File: src/rtl/glyph_scan_driver.sv
// Raster timing generator for a 2-clk pixel rate, plus a bouncing glyph origin
// that moves once per frame and feeds downstream letter renderers.
module glyph_scan_driver #(
   parameter int H_VIS  = 640,
   parameter int H_FP   = 16,
   parameter int H_SYNC = 96,
   parameter int H_BP   = 48,
   parameter int V_VIS  = 480,
   parameter int V_FP   = 10,
   parameter int V_SYNC = 2,
   parameter int V_BP   = 33,
   parameter int GLYPH  = 40
) (
   input  logic       clk,
   input  logic       rst_n,
   input  logic       load,
   input  logic [9:0] x_init,
   input  logic [9:0] y_init,
   input  logic [3:0] vx,
   input  logic [3:0] vy,
   input  logic       move_en,
   input  logic       hide,
   output logic [9:0] x,
   output logic [9:0] y,
   output logic       hsync,
   output logic       vsync,
   output logic       video_on,
   output logic       pix_tick,
   output logic       frame_tick,
   output logic [9:0] x0,
   output logic [9:0] y0,
   output logic       en
);

   localparam logic [9:0] H_LAST   = 10'(H_VIS + H_FP + H_SYNC + H_BP - 1);
   localparam logic [9:0] V_LAST   = 10'(V_VIS + V_FP + V_SYNC + V_BP - 1);
   localparam logic [9:0] H_VIS_C  = 10'(H_VIS);
   localparam logic [9:0] V_VIS_C  = 10'(V_VIS);
   localparam logic [9:0] HS_FIRST = 10'(H_VIS + H_FP);
   localparam logic [9:0] HS_LAST  = 10'(H_VIS + H_FP + H_SYNC - 1);
   localparam logic [9:0] VS_FIRST = 10'(V_VIS + V_FP);
   localparam logic [9:0] VS_LAST  = 10'(V_VIS + V_FP + V_SYNC - 1);
   localparam logic [9:0] VIS_LAST_ROW = 10'(V_VIS - 1);
   localparam logic [9:0] X_LIM    = 10'(H_VIS - GLYPH);
   localparam logic [9:0] Y_LIM    = 10'(V_VIS - GLYPH);
   localparam logic signed [10:0] X_LIM_S = 11'(H_VIS - GLYPH);
   localparam logic signed [10:0] Y_LIM_S = 11'(V_VIS - GLYPH);

   logic             pix_q;
   logic [9:0]       x_q;
   logic [9:0]       y_q;
   logic [9:0]       x0_q;
   logic [9:0]       y0_q;
   logic signed [4:0] vxr;
   logic signed [4:0] vyr;
   logic             loaded;
   logic             en_q;

   always_ff @(posedge clk or negedge rst_n) begin
      if (!rst_n) begin
         pix_q <= 1'b0;
         x_q   <= '0;
         y_q   <= '0;
      end else begin
         pix_q <= ~pix_q;
         if (pix_q) begin
            if (x_q == H_LAST) begin
               x_q <= '0;
               y_q <= (y_q == V_LAST) ? 10'd0 : y_q + 10'd1;
            end else begin
               x_q <= x_q + 10'd1;
            end
         end
      end
   end

   // Sync and blanking decode straight off the counters so they never skew from x,y.
   assign x          = x_q;
   assign y          = y_q;
   assign pix_tick   = pix_q;
   assign hsync      = ~((x_q >= HS_FIRST) && (x_q <= HS_LAST));
   assign vsync      = ~((y_q >= VS_FIRST) && (y_q <= VS_LAST));
   assign video_on   = (x_q < H_VIS_C) && (y_q < V_VIS_C);
   assign frame_tick = pix_q && (x_q == H_LAST) && (y_q == VIS_LAST_ROW);

   logic signed [10:0] x_sum;
   logic signed [10:0] y_sum;
   logic [9:0]         x0_next;
   logic [9:0]         y0_next;
   logic signed [4:0]  vx_next;
   logic signed [4:0]  vy_next;

   // Bounce: clamp to the edge and reverse; 5-bit velocity makes -(-8) representable.
   always_comb begin
      x_sum   = $signed({1'b0, x0_q}) + {{6{vxr[4]}}, vxr};
      y_sum   = $signed({1'b0, y0_q}) + {{6{vyr[4]}}, vyr};
      x0_next = x_sum[9:0];
      y0_next = y_sum[9:0];
      vx_next = vxr;
      vy_next = vyr;
      if (x_sum < 11'sd0) begin
         x0_next = '0;
         vx_next = -vxr;
      end else if (x_sum > X_LIM_S) begin
         x0_next = X_LIM;
         vx_next = -vxr;
      end
      if (y_sum < 11'sd0) begin
         y0_next = '0;
         vy_next = -vyr;
      end else if (y_sum > Y_LIM_S) begin
         y0_next = Y_LIM;
         vy_next = -vyr;
      end
   end

   always_ff @(posedge clk or negedge rst_n) begin
      if (!rst_n) begin
         x0_q   <= '0;
         y0_q   <= '0;
         vxr    <= '0;
         vyr    <= '0;
         loaded <= 1'b0;
         en_q   <= 1'b0;
      end else begin
         en_q <= loaded & ~hide;
         if (load) begin
            x0_q   <= (x_init > X_LIM) ? X_LIM : x_init;
            y0_q   <= (y_init > Y_LIM) ? Y_LIM : y_init;
            vxr    <= {vx[3], vx};
            vyr    <= {vy[3], vy};
            loaded <= 1'b1;
         end else if (frame_tick && move_en) begin
            x0_q <= x0_next;
            y0_q <= y0_next;
            vxr  <= vx_next;
            vyr  <= vy_next;
         end
      end
   end

   assign x0 = x0_q;
   assign y0 = y0_q;
   assign en = en_q;

endmodule

File: config.mk
export PLATFORM = asap7
export DESIGN_NAME = glyph_scan_driver
export DESIGN_NICKNAME = d
export VERILOG_FILES = /design/src/rtl/glyph_scan_driver.sv
export SDC_FILE = /design/constraint.sdc
export NUM_CORES = 1
export LEC_CHECK = 0
export BUFFER_PORTS_ARGS = -buffer_cell BUFx3_ASAP7_75t_R
export CORE_MARGIN = 0.5
export CORE_UTILIZATION = 52
export CORNER = TC
export DETAILED_ROUTE_END_ITERATION = 10
export HOLD_SLACK_MARGIN = 10.0
export PLACE_DENSITY = 0.76
export SLEW_MARGIN = 20
export SYNTH_ARGS = -nofsm -noshare
export SYNTH_HDL_FRONTEND = slang
export SYNTH_SLANG_ARGS = --single-unit
File: constraint.sdc
# times in ps, capacitances in fF
create_clock -name clk -period 390 [get_ports clk]
set_input_delay 78 -clock clk [delete_from_list [all_inputs] [get_ports clk]]
set_output_delay 78 -clock clk [all_outputs]
set_load 1 [all_outputs]
Yosys cells after proc, flatten, opt, wreduce, memory -nomap -nowiden
Cells that the tools add are included.

cells by class
  eq/ne operators = 3
  mux-type cells = 20
  magnitude comparators = 12
  reductions and logical operators = 12
  $add $sub $neg = 6
  bitwise gates (word level) = 5

operator list
  cell                                                                                   number
  10-bit 2-to-1 mux                                                                      12
  5-bit 2-to-1 mux                                                                       8
  10-bit by 11-bit adder with 11-bit output                                              2
  11-bit by 1-bit less-than comparator with 1-bit output (second input constant)         2
  10-bit by 1-bit adder with 10-bit output (second input constant)                       2
  10-bit equality test (second input constant)                                           2
  11-bit by 10-bit greater-than comparator with 1-bit output (second input constant)     1
  11-bit greater-than comparator (second input constant)                                 1
  10-bit by 9-bit equality test with 1-bit output (second input constant)                1
  10-bit greater-or-equal comparator (second input constant)                             1
  10-bit by 9-bit greater-or-equal comparator with 1-bit output (second input constant)  1
  10-bit greater-than comparator (second input constant)                                 1
  10-bit by 9-bit greater-than comparator with 1-bit output (second input constant)      1
  10-bit less-or-equal comparator (second input constant)                                1
  10-bit by 9-bit less-or-equal comparator with 1-bit output (second input constant)     1
  10-bit less-than comparator (second input constant)                                    1
  10-bit by 9-bit less-than comparator with 1-bit output (second input constant)         1
  5-bit negation                                                                         2
  1-bit logical AND                                                                      6
  2-bit AND reduction                                                                    3
  3-bit nonzero test                                                                     2
  1-bit inverter                                                                         4
  2-bit nonzero test                                                                     1
  1-bit AND                                                                              1

word-level totals
  output and inout port bits = 46
  input bits = 33
  word-level logic and storage cells = 67
  bits in registers = 53

Depth between registers and ports, before layout
Gate-level depths: netlist of the first run.

  word-level depth = 6
  depth in mapped cells = 13
  mapped depth without buffers = 12

Worst setup path before layout of the first run
OpenSTA, ideal clock, no wires.

  path kind = reg2reg
  start point = register vyr[1]
  end point = register vyr[1]
  library setup time = 8.5 ps
  data required time = 381.5 ps
  data arrival time = 434.2 ps
  cell stages (with the launch flop) = 12
  path buffers = 1
  path slack = -52.7 ps
  period minus slack after synthesis = 442.7 ps
  path through = DFFASRHQNx1 OA211x2 OR3x1 BUFx6f MAJx2 AO22x2 OR4x1 INVx1 AO221x2 NOR3x2 OR5x1 OA211x2

on the way
  longest elaborated chain between the ends = 5
  elaborated cells between the ends (all ways) = 10
  classes of those cells = 2 x add/sub; 2 x order compare; 4 x mux; 2 x reduce/logical

RTL lines
  item                                                                                               line          text
  start: declaration                                                                                 55            logic signed [4:0] vyr;
  start signal: assignment                                                                           131           vyr <= {vy[3], vy};
  start signal: assignment                                                                           137           vyr <= vy_next;
  10-bit by 11-bit adder with 11-bit output / 5-bit negation (equally long branches)                 96, 110, 113
  11-bit by 1-bit less-than comparator with 1-bit output / 5-bit 2-to-1 mux (equally long branches)  108, 111
  5-bit 2-to-1 mux                                                                                   108           if (y_sum < 11'sd0) begin
  5-bit 2-to-1 mux                                                                                   133           end else if (frame_tick && move_en) begin
  5-bit 2-to-1 mux                                                                                   127           if (load) begin

Parallel ways exist; a longest one is shown, timed or not. The select of a mux whose other input is x is not followed.
A chain may end at the register's enable or synchronous reset.

Worst setup path in the final report of the first run
  start point = register vyr[1]
  end point = register y0_q[1] (netlist: y0[1])

on the way
  longest elaborated chain between the ends = 6
  elaborated cells between the ends (all ways) = 7
  classes of those cells = 1 x add/sub; 2 x order compare; 4 x mux

RTL lines
  item                                                        line  text
  10-bit by 11-bit adder with 11-bit output (*)               96    y_sum = $signed({1'b0, y0_q}) + {{6{vyr[4]}}, vyr};
  11-bit by 10-bit greater-than comparator with 1-bit output  111   end else if (y_sum > Y_LIM_S) begin
  10-bit 2-to-1 mux                                           111
  10-bit 2-to-1 mux (*)                                       108
  10-bit 2-to-1 mux (*)                                       133
  10-bit 2-to-1 mux (*)                                       127
  end signal: assignment                                      129   y0_q <= (y_init > Y_LIM) ? Y_LIM : y_init;
  end signal: assignment                                      135   y0_q <= y0_next;
  end: declaration                                            53    logic [9:0] y0_q;

Mark *: on every way between the ends. The rest lies on a longest branch, timed or not. The select of a mux whose other input is x is not followed.

==> summary.txt, run 1 <==
GRT
  – GR Layer Usage M4: 0.0284
  – Grt ovf: 0
  – Global-route M2 utilization: 0.286
  – Vias in the first global route: around 4,900
  – Pin count of the biggest net entering global routing: 53
  – GR Util All Layers: 0.124
  – M3 usage: 0.264
  – Global routing's busiest layer: M2
  – First-pass GRT wire length: 2220 µm

Yosys
  – Async set-reset flop share out of synthesis: 1.00
  – Most used DFF post-synth: DFFASRHQNx1
  – Synth Area per Inst: 0.128 µm²
  – Yosys warning count: 1
  – Yosys cell types: 44
  – Post-synthesis cell count: 469
  – Seq/Total Area, Yosys: 0.328
  – Mapped cell area: 60.1 µm²
  – Flops & latches, synth: 52

Timing
  – Crit path time final: 418 ps
  – Rel. slew slack: 0.500
  – Final hold vios: 0
  – Setup Skew: 4.51 ps
  – Worst setup margin: -27.5 ps
  – Min Hold Slack: 19.6 ps
  – Fin. max-slew vios: 0
  – Final period util: 1.07
  – Setup repair after global routing missed its margin: true
  – Final Setup Violations: 20
  – Slew @ Worst Pin: ~160 ps
  – F_max: approximately 2400 MHz

Worst setup path
  – CP max-delay cell: DFFASRHQNx1
  – CP max stage delay: 75 ps
  – CP Launch Type: flop
  – Crit-path cells: BUFx3 -> FAx1 -> MAJx2 -> AOI211x1 -> AO21x1 -> XNOR2x2 -> OAI21x1 -> OA211x2 -> NOR3x2 -> BUFx6f -> AO221x1 -> OA21x2
  – Buf/Inv on CP: 2
  – Critical Path AT: 462 ps
  – Data required, critical path: 434 ps
  – CP endpoint kind: flop
  – R2r startpoint: vyr[1]
  – Critical path depth: 12
  – R2r setup slk: -28 ps
  – Worst Path Max Fanout: 5
  – RR Endpoint: y0[1]
  – WS Path Type: reg2reg
  – CP top delay family: compound AO/OA/AOI/OAI gates
  – Worst r2r path cells: 12

Status
  – Failing checks: setup timing
  – Status: finished with violations

Routing
  – DRT antenna net count: 0
  – TritonRoute pass-1 iters: 4
  – Vias/cell: just over 7
  – Drt wl/cell: roughly 1.9 µm
  – Total wire length: 1380 µm
  – Initial DRC Count: 144
  – DRC violations left: 0
  – Vias: around 5,200

Cells and area
  – Commonest non-fill, non-tap cells in the layout: BUFx3, INVx1, DFFASRHQNx1, TIEHIx1, AO21x1
  – Fraction of layout cells with a size suffix above 1: 0.432
  – Area delta synth->final: 28.5%
  – Finished Layout Cells: 733
  – Final instance area: a little under 80 µm²
  – Nets: 689
  – Commonest non-fill, non-tap cell in the layout: BUFx3
  – Antenna cells: 0

Hold path
  – Worst Hold Depth: 2
  – Min-Delay Endpoint: en
  – Worst min path class: in2reg
  – Hold path start: hide

Clock tree
  – Worst-Skew Late Latency: 61 ps
  – H-tree levels: 2
  – Clock Path Buffers: 2
  – Reg clk slew, reported paths: 32 ps
  – Root Driver: BUFx4
  – CTS tree: done
  – Hold buffer count at CTS: 0
  – Cts bufs inserted: 5
  – CTS Sinks: 52

Place
  – Final HPWL DP: 1080 µm
  – Port buffer count: 77
  – Placed cell count: between 700 and 800
  – Placed instance area: 75.2 µm²
  – Final GP Congestion: 0.574

Job
  – Max-cap violations: 0

Pwr
  – PwrDens: 11,300 nW/µm²
  – Power Total: 0.000870 W
  – Peak supply drop: 5.51 mV
  – P_leak: 64.9 nW

Floorplan
  – Die X: 11.8 µm
  – Die Span Y: 11.8 µm
  – Core box area: roughly 110 µm²
  – Die area: 138 µm²
  – FP Rows: 39
  – Initial Util: 0.534
  – I/O pin count: between 70 and 80
## state kept, by name, summed over array words and instances, names as in the netlist
name and count:
vyr 5, y 10, y0 9, x0 10
pix_tick 1, x 10, vxr 5, en 1
loaded 1
## cell usage after synthesis, types with 6 or more instances
library cell | count | share of area
AND2x2 | 23 | 0.033
AND3x1 | 25 | 0.036
AND4x1 | 9 | 0.015
AND5x1 | 7 | 0.014
AO21x1 | 44 | 0.064
AO221x1 | 9 | 0.022
AO22x1 | 7 | 0.015
AO32x1 | 6 | 0.012
AOI21x1 | 8 | 0.016
BUFx2 | 15 | 0.018
DFFASRHQNx1 | 52 | 0.33
INVx1 | 70 | 0.051
NAND2x1 | 25 | 0.036
NOR2x1 | 15 | 0.022
OA211x2 | 10 | 0.019
OA21x2 | 18 | 0.031
OAI21x1 | 10 | 0.019
OR2x2 | 14 | 0.020
OR3x1 | 24 | 0.035
OR4x1 | 6 | 0.010
OR5x1 | 6 | 0.012
XNOR2x2 | 28 | 0.075
XOR2x2 | 6 | 0.016
## what timing repair did
action / 4_1_cts / 5_1_grt
pin swaps: 19 / 14
setup buffers: 6 / 4
gates cloned: 1 / 0
setup endpoints to repair: 21 / 27
resized for setup: 4 / 8
## how the worst max path moves through the flow
stage            from      to  slack [ps]
2_1_floorplan  vxr[0]   x0[8]         -42
3_3_place_gp   vyr[0]  vyr[1]         -16
3_5_place_dp   vyr[1]  vyr[1]         -26
4_1_cts        vyr[1]   y0[1]         -27
5_1_grt        vxr[0]   x0[8]         -36
6_report       vyr[1]   y0[1]         -28
## layout make-up
type,count,area (µm²)
Clock inverter,2,0.175
Multi-Input combinational cell,325,36.0
Tap cell,78,2.27
Fill cell,624,35.3
Sequential cell,52,19.7
Clock buffer,6,0.685
Timing Repair Buffer,147,13.0
Tie cell,53,2.32
Inverter,70,3.11
## report_power, final
group / internal [W] / switching, W / leakage (nW)
Sequential: 0.000156 / 0.0000302 / 8.68
Clock: 0.0000348 / 0.0000554 / 1.04
Combinational: 0.000327 / 0.000266 / 55.2
## cell families after synthesis
logic type | after synthesis | synth area share
buffers and inverters | 91 | 0.0807
AOI/OAI and AO/OA | 125 | 0.235
adders and majority gates | 5 | 0.0133
xor gates and xnor gates | 35 | 0.0936
and+or+nand+nor | 159 | 0.248
DFF | 52 | 0.328
other | 2 | 0.00145
## routing by layer
layer,wire length [µm],part of all wire,vias to the layer above
M2,486,0.35,2832
M5,35,0.025,0
M7,0,0,-
M6,0,0,0
M3,710,0.51,362
M4,151,0.11,54
M1,-,-,1942
## per-stage QoR
| stage | worst slack, ps | utilization | TNS, ps |
|---|---|---|---|
| floorplan | -41.7 | - | -602 |
| global placement | -16.1 | 0.668 | -156 |
| detailed placement | -26.1 | 0.668 | -303 |
| CTS | -26.9 | 0.682 | -293 |
| global route | -36.4 | 0.686 | -600 |
| finish | -27.5 | 0.686 | -350 |
Note: power is estimated with default switching activity, not from simulation.
==> inputs of run 2 (changes only) <==
--- a/config.mk
+++ b/config.mk
@@ -6,12 +6,14 @@
 export NUM_CORES = 1
 export LEC_CHECK = 0
 export BUFFER_PORTS_ARGS = -buffer_cell BUFx3_ASAP7_75t_R
+export CORE_ASPECT_RATIO = 0.9
 export CORE_MARGIN = 0.5
 export CORE_UTILIZATION = 52
 export CORNER = TC
 export DETAILED_ROUTE_END_ITERATION = 10
 export HOLD_SLACK_MARGIN = 10.0
 export PLACE_DENSITY = 0.76
+export REMOVE_ABC_BUFFERS = 1
 export SLEW_MARGIN = 20
 export SYNTH_ARGS = -nofsm -noshare
 export SYNTH_HDL_FRONTEND = slang
==> run 2 against run 1 <==
Net effect:
- the run still ends with setup timing unresolved
- sequential power barely moved
- count of clock-buffer cells in the layout is the same
- final cell count up 0.95%
- critical path depth down 1
- register-to-register slack got worse by 3 ps
- first-iteration DRC count is 2.1% higher
- wire length rose by 1.7%
- worst hold slack lost 1.7 ps
- highest routed layer unchanged
==> summary.txt, run 2 (same netlist as run 1, synthesis figures left out) <==
Hold path
  – Worst min path class: in2reg
  – Min-Delay Endpoint: en
  – Worst Hold Depth: 2
  – Hold path start: hide

Worst setup path
  – CP endpoint kind: flop
  – Crit-path cells: OA211x2 -> OR3x1 -> OA21x2 -> OR4x1 -> XNOR2x1 -> OAI21x1 -> OA211x2 -> NOR3x2 -> BUFx4f -> AO221x1 -> OA21x2
  – R2r setup slk: -31 ps
  – CP Launch Type: flop
  – R2r startpoint: y0[1]
  – Worst Path Max Fanout: 8
  – Data required, critical path: 439 ps
  – Critical Path AT: 470 ps
  – CP max-delay cell: DFFASRHQNx1
  – CP max stage delay: 80 ps
  – WS Path Type: reg2reg
  – RR Endpoint: y0[1]
  – Worst r2r path cells: 11

GRT
  – GR Util All Layers: 0.128
  – Pin count of the biggest net entering global routing: 53
  – Vias in the first global route: 4,875
  – Grt ovf: 0
  – First-pass GRT wire length: 2290 µm

Clock tree
  – Clock Path Buffers: 2
  – Cts bufs inserted: 5
  – CTS Sinks: 52
  – H-tree levels: 2
  – Worst-Skew Late Latency: 62 ps
  – Reg clk slew, reported paths: between 30 and 40 ps
  – CTS tree: done
  – Root Driver: BUFx4

Pwr
  – Comb pwr share: 0.681
  – Clock network power share: 0.109
  – Peak supply drop: 5.45 mV
  – Pint: between 0.0005 and 0.0006 W
  – Seq pwr share: 0.210
  – P_leak: 66.4 nW
  – PwrDens: 11,300 nW/µm²
  – Sw Pwr: 0.000358 W
  – Switching Share: 0.406

Floorplan
  – Initial Util: 0.533
  – FP Rows: 37
  – Core box area: 113 µm²
  – I/O pin count: between 70 and 80
  – Die area: 138 µm²
  – Die Span Y: 11.2 µm
  – Die X: 12.3 µm

Timing
  – Slew @ Worst Pin: 168 ps
  – Setup repair after global routing missed its margin: true
  – Crit path time final: 421 ps
  – F_max: 2380 MHz
  – Final period util: 1.08
  – Final hold vios: 0
  – Min Hold Slack: between 15 and 20 ps
  – Final Setup Violations: 24
  – Rel. slew slack: 0.476
  – Setup Skew: 4.96 ps
  – Fin. max-slew vios: 0
  – Worst setup margin: -30.7 ps

Cells and area
  – Commonest non-fill, non-tap cell in the layout: BUFx3
  – Antenna cells: 0
  – Reg area: between 15 and 20 µm²
  – Final instance area: 78.1 µm²
  – Fraction of layout cells with a size suffix above 1: 0.437
  – Area delta synth->final: 29.8%
  – Finished Layout Cells: 740
  – Commonest non-fill, non-tap cells in the layout: BUFx3, INVx1, DFFASRHQNx1, TIEHIx1, AO21x1
  – Nets: 700
  – Fill count: 615
  – Multi-input gate area: 35.9 µm²

Routing
  – TritonRoute pass-1 iters: 4
  – Initial DRC Count: 147
  – Drt wl/cell: 1.90 µm
  – Total wire length: between 1000 and 1500 µm
  – DRT antenna net count: 0
  – DRC violations left: 0
  – Vias/cell: roughly 7
  – Vias: about 5,200

Job
  – Max-cap violations: 0

Place
  – Port buffer count: 77
  – Final GP Congestion: 0.552
  – Placed cell count: slightly above 700
  – Placed instance area: 75.5 µm²
  – Placement Setup Slack: -33.1 ps
  – Final HPWL DP: 1100 µm

Status
  – Failing checks: setup timing
  – Status: finished with violations
[run 2: critical path, delay by kind of cell (launching register included)]
kind	cells	cell delay, ps
buffers and inverters	1	25
AO/OA/AOI/OAI	6	185
XOR/XNOR	1	19
AND/OR/NAND/NOR	3	96
flip-flops	1	80
[run 2: routing by layer]
metal | vias to the layer above | track usage | wire, µm
M7 | - | 0 | 0
M6 | 0 | 0 | 0
M5 | 0 | 0.0196 | 26
M4 | 40 | 0.0345 | 194
M3 | 395 | 0.264 | 695
M2 | 2783 | 0.307 | 490
M1 | 1965 | - | -
[run 2: cell type report]
class / count / area share
inverters: 70 / 0.0400
clock inverters: 2 / 0.00280
multi-input cells: 325 / 0.459
clock buffers: 6 / 0.00915
repair buffers: 158 / 0.179
flip-flops and latches: 52 / 0.252
tie cells: 53 / 0.0297
well taps: 74 / 0.0276
[run 2: worst max-delay path by stage]
| stage | startpoint | to | slack [ps] |
|---|---|---|---|
| 4_1_cts | y0[1] | y0[1] | -28 |
| 2_1_floorplan | vxr[0] | x0[8] | -56 |
| 5_1_grt | x0[0] | x0[7] | -40 |
| 6_report | y0[1] | y0[1] | -31 |
| 3_3_place_gp | y0[1] | vyr[1] | -26 |
| 3_5_place_dp | vyr[0] | vyr[1] | -33 |
[run 2: what timing repair did]
action                                  CTS  global route
hold buffers                              0             0
setup buffers                             6             8
endpoints found under the setup margin   25            26
gates resized for setup                   9             4
cloned                                    1             0
pin swaps                                23            16
[run 2: metrics by stage]
step,util,TNS [ps],total power (W)
3_3_place_gp,0.669,-356,0.000758
6_report,0.692,-420,0.000883
4_1_cts,0.686,-394,0.000874
2_1_floorplan,-,-857,0.000592
3_5_place_dp,0.669,-500,0.000766
5_1_grt,0.692,-730,0.000914
[run 2: power groups by stage]
stage,clock network [W],logic [W],registers (W)
2_1_floorplan,0,0.000384,0.000208
3_3_place_gp,0,0.000568,0.000189
3_5_place_dp,0,0.000576,0.000190
4_1_cts,0.0000964,0.000592,0.000185
5_1_grt,0.000101,0.000625,0.000188
6_report,0.0000959,0.000602,0.000186
